`config.mk`:
```
export PLATFORM = asap7
export DESIGN_NAME = bram_arbiter_flat
export DESIGN_NICKNAME = d
export VERILOG_FILES = /design/src/rtl/bram_arbiter_if.sv /design/src/rtl/bram_arbiter.sv /design/src/flat_wrapper.sv
export SDC_FILE = /design/constraint.sdc
export NUM_CORES = 1
export LEC_CHECK = 0
export ABC_AREA = 1
export BUFFER_PORTS_ARGS = -buffer_cell BUFx2_ASAP7_75t_R
export CAP_MARGIN = 20
export CORE_MARGIN = 1
export CORE_UTILIZATION = 35
export CORNER = BC
export CTS_CLUSTER_DIAMETER = 15
export CTS_CLUSTER_SIZE = 30
export DETAILED_ROUTE_END_ITERATION = 8
export GPL_TIMING_DRIVEN = 1
export PLACE_DENSITY = 0.74
export SLEW_MARGIN = 20
export SYNTH_ARGS = -nofsm -noshare
export SYNTH_HDL_FRONTEND = slang
export SYNTH_SLANG_ARGS = --single-unit
```
`constraint.sdc`:
```
# times in ps, capacitances in fF
create_clock -name clk -period 302 [get_ports clk]
set_input_delay 45.3 -clock clk [delete_from_list [all_inputs] [get_ports clk]]
set_output_delay 45.3 -clock clk [all_outputs]
set_load 2 [all_outputs]
```
`src/rtl/bram_arbiter_if.sv`:
```
// Requester and BRAM-side signal bundle for the three-port BRAM arbiter.
// The slave modport is the arbiter's view; master is the requester/BRAM-side view.
interface bram_arbiter_if #(
  parameter int ADDR_BITS = 13,
  parameter int DATA_BITS = 8
);
  logic                 p0_req, p1_req, p2_req;
  logic                 p0_wen, p1_wen, p2_wen;
  logic [ADDR_BITS-1:0] p0_addr, p1_addr, p2_addr;
  logic [DATA_BITS-1:0] p0_wdata, p1_wdata, p2_wdata;
  logic                 p0_gnt, p1_gnt, p2_gnt;
  logic                 p0_rvalid, p1_rvalid, p2_rvalid;
  logic [DATA_BITS-1:0] rdata;
  logic                 bram_ren, bram_wen;
  logic [ADDR_BITS-1:0] bram_addr;
  logic [DATA_BITS-1:0] bram_wdata;
  logic [DATA_BITS-1:0] bram_rdata;
  logic [7:0]           starve_events;

  modport slave (
    input  p0_req, p1_req, p2_req, p0_wen, p1_wen, p2_wen,
    input  p0_addr, p1_addr, p2_addr, p0_wdata, p1_wdata, p2_wdata,
    input  bram_rdata,
    output p0_gnt, p1_gnt, p2_gnt, p0_rvalid, p1_rvalid, p2_rvalid, rdata,
    output bram_ren, bram_wen, bram_addr, bram_wdata, starve_events
  );

  modport master (
    output p0_req, p1_req, p2_req, p0_wen, p1_wen, p2_wen,
    output p0_addr, p1_addr, p2_addr, p0_wdata, p1_wdata, p2_wdata,
    output bram_rdata,
    input  p0_gnt, p1_gnt, p2_gnt, p0_rvalid, p1_rvalid, p2_rvalid, rdata,
    input  bram_ren, bram_wen, bram_addr, bram_wdata, starve_events
  );
endinterface

```
`src/rtl/bram_arbiter.sv`:
```
// Three-port single-port-BRAM arbiter: port 0 fixed priority, ports 1/2 round-robin with
// starvation override; grant and BRAM drive are combinational, read data returns one cycle later.
module bram_arbiter #(
  parameter int ADDR_BITS    = 13,
  parameter int DATA_BITS    = 8,
  parameter int STARVE_LIMIT = 16
) (
  input  logic            clk,
  input  logic            rst_sync,
  bram_arbiter_if.slave   bus
);

  typedef enum logic [1:0] {
    SEL_P0   = 2'd0,
    SEL_P1   = 2'd1,
    SEL_P2   = 2'd2,
    SEL_NONE = 2'd3
  } sel_e;

  localparam logic [7:0] LIMIT = 8'(STARVE_LIMIT);

  logic [2:0] req;
  logic [2:0] wen;
  assign req = {bus.p2_req, bus.p1_req, bus.p0_req};
  assign wen = {bus.p2_wen, bus.p1_wen, bus.p0_wen};

  // rr_next: 0 selects port 1, 1 selects port 2
  logic                 rr_next_q, rr_next_d;
  logic [7:0]           wait1_q, wait1_d, wait2_q, wait2_d;
  logic [7:0]           starve_q, starve_d;
  logic                 tag_vld_q, tag_vld_d;
  logic [1:0]           tag_port_q, tag_port_d;
  logic [DATA_BITS-1:0] rdata_q, rdata_d;

  logic starve1, starve2, forced, sel_wen, rv;
  sel_e sel;

  // Wait counters stop at the limit, so a port left waiting in a double-starve tie stays forced.
  always_comb begin
    starve1 = req[1] && (wait1_q == LIMIT);
    starve2 = req[2] && (wait2_q == LIMIT);
    sel     = SEL_NONE;
    if (rst_sync)                sel = SEL_NONE;
    else if (starve1 && starve2) sel = rr_next_q ? SEL_P2 : SEL_P1;
    else if (starve1)            sel = SEL_P1;
    else if (starve2)            sel = SEL_P2;
    else if (req[0])             sel = SEL_P0;
    else if (req[1] && req[2])   sel = rr_next_q ? SEL_P2 : SEL_P1;
    else if (req[1])             sel = SEL_P1;
    else if (req[2])             sel = SEL_P2;
    forced = !rst_sync && (starve1 || starve2) && req[0];
  end

  always_comb begin
    bus.p0_gnt     = 1'b0;
    bus.p1_gnt     = 1'b0;
    bus.p2_gnt     = 1'b0;
    sel_wen        = 1'b0;
    bus.bram_addr  = '0;
    bus.bram_wdata = '0;
    case (sel)
      SEL_P0: begin
        bus.p0_gnt     = 1'b1;
        sel_wen        = wen[0];
        bus.bram_addr  = bus.p0_addr;
        bus.bram_wdata = bus.p0_wdata;
      end
      SEL_P1: begin
        bus.p1_gnt     = 1'b1;
        sel_wen        = wen[1];
        bus.bram_addr  = bus.p1_addr;
        bus.bram_wdata = bus.p1_wdata;
      end
      SEL_P2: begin
        bus.p2_gnt     = 1'b1;
        sel_wen        = wen[2];
        bus.bram_addr  = bus.p2_addr;
        bus.bram_wdata = bus.p2_wdata;
      end
      default: ;
    endcase
    bus.bram_ren = (sel != SEL_NONE) && !sel_wen;
    bus.bram_wen = (sel != SEL_NONE) && sel_wen;
  end

  always_comb begin
    wait1_d = '0;
    wait2_d = '0;
    if (req[1] && !bus.p1_gnt) wait1_d = (wait1_q == LIMIT) ? wait1_q : wait1_q + 8'd1;
    if (req[2] && !bus.p2_gnt) wait2_d = (wait2_q == LIMIT) ? wait2_q : wait2_q + 8'd1;

    rr_next_d = rr_next_q;
    if (bus.p1_gnt)      rr_next_d = 1'b1;
    else if (bus.p2_gnt) rr_next_d = 1'b0;

    starve_d = starve_q;
    if (forced && (starve_q != 8'hFF)) starve_d = starve_q + 8'd1;

    tag_vld_d  = bus.bram_ren;
    tag_port_d = sel;
  end

  // Reset masks a tag captured just before it, so that read never reports.
  always_comb begin
    rv            = tag_vld_q && !rst_sync;
    bus.p0_rvalid = rv && (tag_port_q == 2'd0);
    bus.p1_rvalid = rv && (tag_port_q == 2'd1);
    bus.p2_rvalid = rv && (tag_port_q == 2'd2);
    rdata_d       = rdata_q;
    if (rst_sync) rdata_d = '0;
    else if (rv)  rdata_d = bus.bram_rdata;
    bus.rdata         = rdata_d;
    bus.starve_events = starve_q;
  end

  always_ff @(posedge clk) begin
    if (rst_sync) begin
      rr_next_q  <= 1'b0;
      wait1_q    <= '0;
      wait2_q    <= '0;
      starve_q   <= '0;
      tag_vld_q  <= 1'b0;
      tag_port_q <= '0;
      rdata_q    <= '0;
    end else begin
      rr_next_q  <= rr_next_d;
      wait1_q    <= wait1_d;
      wait2_q    <= wait2_d;
      starve_q   <= starve_d;
      tag_vld_q  <= tag_vld_d;
      tag_port_q <= tag_port_d;
      rdata_q    <= rdata_d;
    end
  end

endmodule

```
`src/flat_wrapper.sv`:
```
// flat-port wrapper written by rule: the top's interface ports become plain ports
module bram_arbiter_flat 
#(
  parameter int ADDR_BITS    = 13,
  parameter int DATA_BITS    = 8,
  parameter int STARVE_LIMIT = 16
)
  (clk, rst_sync, bus_p0_req, bus_p1_req, bus_p2_req, bus_p0_wen, bus_p1_wen, bus_p2_wen, bus_p0_addr, bus_p1_addr, bus_p2_addr, bus_p0_wdata, bus_p1_wdata, bus_p2_wdata, bus_bram_rdata, bus_p0_gnt, bus_p1_gnt, bus_p2_gnt, bus_p0_rvalid, bus_p1_rvalid, bus_p2_rvalid, bus_rdata, bus_bram_ren, bus_bram_wen, bus_bram_addr, bus_bram_wdata, bus_starve_events);
  bram_arbiter_if #(.ADDR_BITS(ADDR_BITS), .DATA_BITS(DATA_BITS)) bus_i ();
  input  logic clk;
  input  logic rst_sync;
  input wire logic [$bits(bus_i.p0_req)-1:0] bus_p0_req;
  input wire logic [$bits(bus_i.p1_req)-1:0] bus_p1_req;
  input wire logic [$bits(bus_i.p2_req)-1:0] bus_p2_req;
  input wire logic [$bits(bus_i.p0_wen)-1:0] bus_p0_wen;
  input wire logic [$bits(bus_i.p1_wen)-1:0] bus_p1_wen;
  input wire logic [$bits(bus_i.p2_wen)-1:0] bus_p2_wen;
  input wire logic [$bits(bus_i.p0_addr)-1:0] bus_p0_addr;
  input wire logic [$bits(bus_i.p1_addr)-1:0] bus_p1_addr;
  input wire logic [$bits(bus_i.p2_addr)-1:0] bus_p2_addr;
  input wire logic [$bits(bus_i.p0_wdata)-1:0] bus_p0_wdata;
  input wire logic [$bits(bus_i.p1_wdata)-1:0] bus_p1_wdata;
  input wire logic [$bits(bus_i.p2_wdata)-1:0] bus_p2_wdata;
  input wire logic [$bits(bus_i.bram_rdata)-1:0] bus_bram_rdata;
  output wire logic [$bits(bus_i.p0_gnt)-1:0] bus_p0_gnt;
  output wire logic [$bits(bus_i.p1_gnt)-1:0] bus_p1_gnt;
  output wire logic [$bits(bus_i.p2_gnt)-1:0] bus_p2_gnt;
  output wire logic [$bits(bus_i.p0_rvalid)-1:0] bus_p0_rvalid;
  output wire logic [$bits(bus_i.p1_rvalid)-1:0] bus_p1_rvalid;
  output wire logic [$bits(bus_i.p2_rvalid)-1:0] bus_p2_rvalid;
  output wire logic [$bits(bus_i.rdata)-1:0] bus_rdata;
  output wire logic [$bits(bus_i.bram_ren)-1:0] bus_bram_ren;
  output wire logic [$bits(bus_i.bram_wen)-1:0] bus_bram_wen;
  output wire logic [$bits(bus_i.bram_addr)-1:0] bus_bram_addr;
  output wire logic [$bits(bus_i.bram_wdata)-1:0] bus_bram_wdata;
  output wire logic [$bits(bus_i.starve_events)-1:0] bus_starve_events;
  assign bus_i.p0_req = bus_p0_req;
  assign bus_i.p1_req = bus_p1_req;
  assign bus_i.p2_req = bus_p2_req;
  assign bus_i.p0_wen = bus_p0_wen;
  assign bus_i.p1_wen = bus_p1_wen;
  assign bus_i.p2_wen = bus_p2_wen;
  assign bus_i.p0_addr = bus_p0_addr;
  assign bus_i.p1_addr = bus_p1_addr;
  assign bus_i.p2_addr = bus_p2_addr;
  assign bus_i.p0_wdata = bus_p0_wdata;
  assign bus_i.p1_wdata = bus_p1_wdata;
  assign bus_i.p2_wdata = bus_p2_wdata;
  assign bus_i.bram_rdata = bus_bram_rdata;
  assign bus_p0_gnt = bus_i.p0_gnt;
  assign bus_p1_gnt = bus_i.p1_gnt;
  assign bus_p2_gnt = bus_i.p2_gnt;
  assign bus_p0_rvalid = bus_i.p0_rvalid;
  assign bus_p1_rvalid = bus_i.p1_rvalid;
  assign bus_p2_rvalid = bus_i.p2_rvalid;
  assign bus_rdata = bus_i.rdata;
  assign bus_bram_ren = bus_i.bram_ren;
  assign bus_bram_wen = bus_i.bram_wen;
  assign bus_bram_addr = bus_i.bram_addr;
  assign bus_bram_wdata = bus_i.bram_wdata;
  assign bus_starve_events = bus_i.starve_events;
  bram_arbiter #(.ADDR_BITS(ADDR_BITS), .DATA_BITS(DATA_BITS), .STARVE_LIMIT(STARVE_LIMIT)) u_core (.clk(clk), .rst_sync(rst_sync), .bus(bus_i));
endmodule
```
==> impl_metrics.ini, run 1 <==
[outcome]
status = finished, violations left
violations = setup timing

[flow_run]
cap_violations = 0

[power_and_ir_drop]
p_per_area_nw_per_um2 = 8952
p_seq_share_pct = 42.6
clkPwrFrac_pct = 22.7
swShare_pct = 31.51
p_sw_w = 0.0001465
p_int_w = 0.0003184
ir_drop_mv = 2.631
p_leak_nw = 34.58
power_frac_comb_pct = 34.7

[detailed_routing]
num_vias = 3132
first_iter_violations = 54
dr.pass1.iters = 4
wl_m4_um = 144
wl_m2_um = 341
drc_errors = 0
drt_wl_total_um = 924
wl_m3_um = 409
drtAntennaViolNets = 0
vias_per_cell = 5.989
avgRoutedWirePerCell_um = 1.767

[setup_path]
cp-end-kind = output pin
crit_buf_inv = 4
crit_chain = INVx2 -> NAND2x2 -> NOR2x2 -> NAND3x2 -> OAI21x1 -> NOR2x2 -> BUFx6f -> NOR2x2 -> BUFx6f -> NAND2x1 -> NAND2x1 -> BUFx2
worstPathArrival_ps = 258
r2r-start = u_core.wait2_q[4]$_SDFFE_PP0N_
cp_max_fo = 7
critPathLaunch = u_core.wait2_q[4]$_SDFFE_PP0N_
crit_path_start_kind = flop
slowest_stage = DFFHQNx1
cp_top_family = simple AND/OR/NAND/NOR gates
crit_type = flop to output pin
crit_top_cell = NOR2x2
critical-path-max-stage-delay_ps = 45
worstPathRequired_ps = 257

[clock_network]
cts_tree = done
htreeDepth = 2
clock_path_buffers = 2
cts.sinks = 36
cts_root_buf = BUFx2
clk_pin_slew_worst_paths_ps = 24
cts_buffers = 5
clk_latency_ps = 37

[timing]
finalClockSkew_ps = 3.247
fin_crit_ps = 303.0
finalSetupTns_ps = -1.459
fin_ws_ps = -1.024
max_freq_ghz = 3.300
worstMarginPinSlew_ps = 130.9
slew_headroom_pct = 59.09
finalSetupViolCount = 2
rsz0062_at_grt = yes
hold_viol = 0
final-max-slew-violation-count = 0
period_share_pct = 100.3

[place]
gp_congestion = 0.5597
io_buffers = 123
dp_cells = 485
dp_hpwl_um = 670.5

[floorplan]
row_count = 37
die_h_um = 12.32
start_util_pct = 36.39
io_pins = 124
fp.dieW_um = 12.32
core-area_um2 = 102.5
die-area_um2 = 151.8

[grt]
grt_pass1_vias = 2993
track_usage_pct = 7.006
grt_start_max_net_pins = 26
grt_pass1_wl_mm = 1.408
overflow = 0

[yosys]
synth_cell_types = 32
yosysSeqAreaShare_pct = 28.15
ys_seq_elements = 36
avgSynthCellArea_um2 = 0.1247
synth_fp_nets = 378
postSynthCellCount = 299
synth_area_um2 = 37.30
synth_warnings = 1

[cells_and_area]
fin_cells = 523
multi_input_area_um2 = 24.42
nNetsFinal = 528
insertedDiodeCount = 0
area_growth_pct = 39.25
mostFrequentLayoutCell = BUFx2
final_cell_mix = BUFx2 (117), NAND2x1 (66), DFFHQNx1 (33)
nFillCells = 508
regArea_um2 = 10.54
drive_above_1_share_pct = 52.34

[min_path]
hold_path_class = input port to flop
holdCritStartpoint = bus_bram_rdata[7]
Yosys cell counts:
cell type | count | share of area (%)
AND2x2 | 6 | 1.4
AND3x1 | 2 | 0.47
AND4x1 | 8 | 2.2
AO21x1 | 10 | 2.3
AOI211x1 | 1 | 0.47
AOI21x1 | 9 | 2.8
AOI22x1 | 21 | 8.2
BUFx12f | 2 | 1.4
BUFx2 | 8 | 1.6
BUFx3 | 2 | 0.47
BUFx4f | 1 | 0.31
BUFx6f | 1 | 0.39
DFFHQNx1 | 36 | 28
INVx1 | 28 | 3.3
INVx2 | 6 | 0.94
INVx3 | 1 | 0.20
INVx4 | 1 | 0.23
NAND2x1 | 72 | 17
NAND2x2 | 6 | 2.3
NAND3x1 | 4 | 1.7
NAND3x2 | 1 | 0.78
NOR2x1 | 20 | 4.7
NOR2x2 | 7 | 2.7
NOR3x1 | 6 | 2.6
OA211x2 | 22 | 6.9
OA21x2 | 1 | 0.27
OAI21x1 | 3 | 0.94
OR2x2 | 1 | 0.23
OR3x1 | 1 | 0.23
OR4x1 | 2 | 0.55
XNOR2x2 | 2 | 0.86
XOR2x2 | 8 | 3.4
flip-flops by register name, indices dropped and copies added, names as in the netlist:
name	count
u_core.wait1_q	8
u_core.rdata_q	8
u_core.wait2_q	8
u_core.rr_next_q	1
u_core.bus.starve_events	8
u_core.tag_vld_q	1
u_core.tag_port_q	2
area by class of cell:
cell class                 count  share of cell area (%)
multi-input combinational    216                   47.02
timing repair buffer         152                   23.44
sequential                    36                   20.30
tap                           74                   4.155
inverter                      36                   3.453
clock buffer                   7                   1.291
timing repair inverter         2                  0.3369
power groups by stage:
stage	Clock, W	Sequential (W)	Combinational (W)
global placement	0	0.000205	0.000138
detailed placement	0	0.000205	0.000138
floorplan	0	0.000200	0.0000944
finish	0.000105	0.000198	0.000161
global route	0.000114	0.000199	0.000168
CTS	0.000108	0.000198	0.000153
per-stage QoR:
stage	hold WS [ps]	power, W	setup slack, ps	utilization, %	instance area, µm²
2_1_floorplan	35.13	0.0002947	50.15	-	37.30
3_3_place_gp	36.13	0.0003430	14.31	45.99	47.14
3_5_place_dp	36.86	0.0003438	9.963	45.99	47.14
4_1_cts	25.12	0.0004585	0.03184	49.37	50.61
5_1_grt	23.38	0.0004803	-11.73	50.67	51.93
6_report	25.51	0.0004649	-1.024	50.67	51.93
path summary, 6_finish.rpt:
check                           cells after the start  slack (ps)                                  endpoint
worst min-delay path                                2          26              u_core.rdata_q[7]$_SDFF_PP0_
worst max-delay path                               12          -1                         bus_bram_addr[12]
worst min register to register                      1          37  u_core.bus.starve_events[5]$_SDFFE_PP0P_
worst max register to register                     12          69             u_core.rr_next_q$_SDFFE_PP0P_
layer usage:
metal / vias to the layer above / part of all wire, % / GRT usage, %
M5: 0 / 3.1 / 1.367
M4: 37 / 16 / 3.147
M3: 195 / 44 / 14.01
M1: 1292 / - / -
M7: - / 0 / 0
M2: 1608 / 37 / 15.66
M6: 0 / 0 / 0
what timing repair did:
action / 4_1_cts / 5_1_grt
pin swaps: 8 / 10
setup buffers: 19 / 7
gates resized for setup: 13 / 20
endpoints found under the hold margin: 0 / 0
cloned: 4 / 1
endpoints found under the setup margin: 26 / 24
hold buffers: 0 / 0
kinds of logic after synthesis:
family | Yosys count | share of synthesized area (%)
AND/OR/NAND/NOR | 136 | 36.83
AO/OA/AOI/OAI | 67 | 21.93
buffers and inverters | 50 | 8.796
flip-flops | 36 | 28.15
XOR/XNOR | 10 | 4.300
(Power assumes the default switching activity.)
==> run 2, diff against run 1 <==
clock period = 314 ps   (was 302 ps; I/O delays follow)
==> run 2 against run 1 <==
Against the previous run:
- the run now ends clean
- combinational power fell by 9%
- critical endpoint is now bus_bram_wen
- hold slack improved by 1.2 ps
- clock power rose by 30%
- sequential power fell by 4%
- cell count fell by 1.9%
- global-route usage fell by 0.38 points
- largest cell class unchanged
- register-to-register slack improved by 20 ps
- die area did not move
- count of clock-buffer cells in the layout rose by 1
- critical path depth fell by 1
==> impl_metrics.ini, run 2 (synthesis results as in run 1) <==
[outcome]
status = complete, no violations

[setup_path]
cp_max_fo = 7
crit_path_start_kind = flop
crit_type = flop to output pin
cp-end-kind = output pin
worstPathRequired_ps = 267
worstPathArrival_ps = 259

[place]
gp_congestion = 0.5376
dpl_worst_slack_ps = 15.65
io_buffers = 123
dp_hpwl_um = 686.9

[cells_and_area]
final_cell_mix = BUFx2 (125), NAND2x1 (70), DFFHQNx1 (35)
fin_util_pct = 49.25
insertedDiodeCount = 0
regArea_um2 = 10.51
area_growth_pct = 35.34
drive_above_1_share_pct = 49.89
multi_input_area_um2 = 24.04
nFillCells = 523
mostFrequentLayoutCell = BUFx2
nNetsFinal = 517

[timing]
max_freq_ghz = 3.264
period_share_pct = 97.56
final-max-slew-violation-count = 0
fin_crit_ps = 306.3
whs_ps = 26.66
hold_viol = 0
finalSetupViolCount = 0
worstMarginPinSlew_ps = 134.0
slew_headroom_pct = 58.13
finalClockSkew_ps = 3.831
rsz0062_at_grt = yes
fin_ws_ps = 7.660

[floorplan]
start_util_pct = 36.39
die_h_um = 12.32
fp.dieW_um = 12.32
core-area_um2 = 102.5
row_count = 37
die-area_um2 = 151.8
io_pins = 124

[power_and_ir_drop]
power_frac_comb_pct = 30.9
ir_drop_mv = 3.877
p_leak_nw = 32.55
p_seq_share_pct = 40.3
p_sw_w = 0.0001439
swShare_pct = 30.43
p_per_area_nw_per_um2 = 9367
clkPwrFrac_pct = 28.8
p_int_w = 0.0003289
total_power_w = 0.0004728

[clock_network]
clk_pin_slew_worst_paths_ps = 27
cts.sinks = 36
cts_tree = done
clk_latency_ps = 39
hold_buffers = 0
cts_buffers = 5
clock_path_buffers = 2
cts_root_buf = BUFx2
htreeDepth = 2

[grt]
grt_start_max_net_pins = 26
track_usage_pct = 6.628
grt_pass1_wl_mm = 1.337
grt_pass1_vias = 2877
overflow = 0

[detailed_routing]
drc_errors = 0
avgRoutedWirePerCell_um = 1.727
drtAntennaViolNets = 0
first_iter_violations = 55
drt_wl_total_um = 886
vias_per_cell = 5.975
num_vias = 3065
dr.pass1.iters = 4

[min_path]
hold_path_class = input port to flop

[flow_run]
cap_violations = 0
run 2: path summary, 6_finish.rpt:
path	from	to	depth (start not counted)	slack [ps]
hold reg to reg	u_core.bus.starve_events[5]$_SDFFE_PP0P_	u_core.bus.starve_events[5]$_SDFFE_PP0P_	1	37
hold / removal	bus_bram_rdata[7]	u_core.rdata_q[7]$_SDFF_PP0_	2	27
setup reg to reg	u_core.wait2_q[4]$_SDFFE_PP0N_	u_core.rr_next_q$_SDFFE_PP0P_	11	89
setup / recovery	u_core.wait1_q[0]$_SDFFE_PP0N_	bus_bram_wen	11	8
run 2: layout make-up:
| class | count | share of cell area [%] |
|---|---|---|
| repair buffers | 142 | 21.52 |
| repair inverters | 2 | 0.2889 |
| inverters | 36 | 3.495 |
| well taps | 74 | 4.275 |
| flip-flops and latches | 36 | 20.83 |
| clock buffers | 8 | 1.964 |
| multi-input cells | 215 | 47.63 |
run 2: what timing repair did:
item	4_1_cts	5_1_grt
gates resized for setup	4	9
cloned	1	3
setup buffers	4	12
pin swaps	2	9
endpoints found under the setup margin	24	23
run 2: critical path, stage by stage (launching register included):
cell	delay, ps
DFFHQNx1	50
NAND2x2	17
NOR2x2	14
NAND2x2	12
NOR2x1	9
AOI21x1	13
NOR2x2	20
BUFx3	22
NAND3x1	10
NAND2x1	14
OR2x2	20
BUFx2	15
run 2: stage by stage:
step	instances	cell area, µm²	TNS (ps)
4_1_cts	498	48.78	0
3_3_place_gp	485	47.14	0
2_1_floorplan	299	37.30	0
3_5_place_dp	485	47.14	0
5_1_grt	513	50.48	-15.67
6_report	513	50.48	0
run 2: power groups by stage:
stage	Clock, W	Combinational, W	Sequential (W)
finish	0.000136	0.000146	0.000191
global route	0.000143	0.000152	0.000191
floorplan	0	0.0000908	0.000193
detailed placement	0	0.000134	0.000198
CTS	0.000138	0.000138	0.000191
global placement	0	0.000133	0.000197
run 2: routing by layer:
layer,wire [µm],GRT usage [%]
M2,330,15.71
M3,385,12.28
M4,141,3.121
M5,28,1.422
M6,0,0
M7,0,0
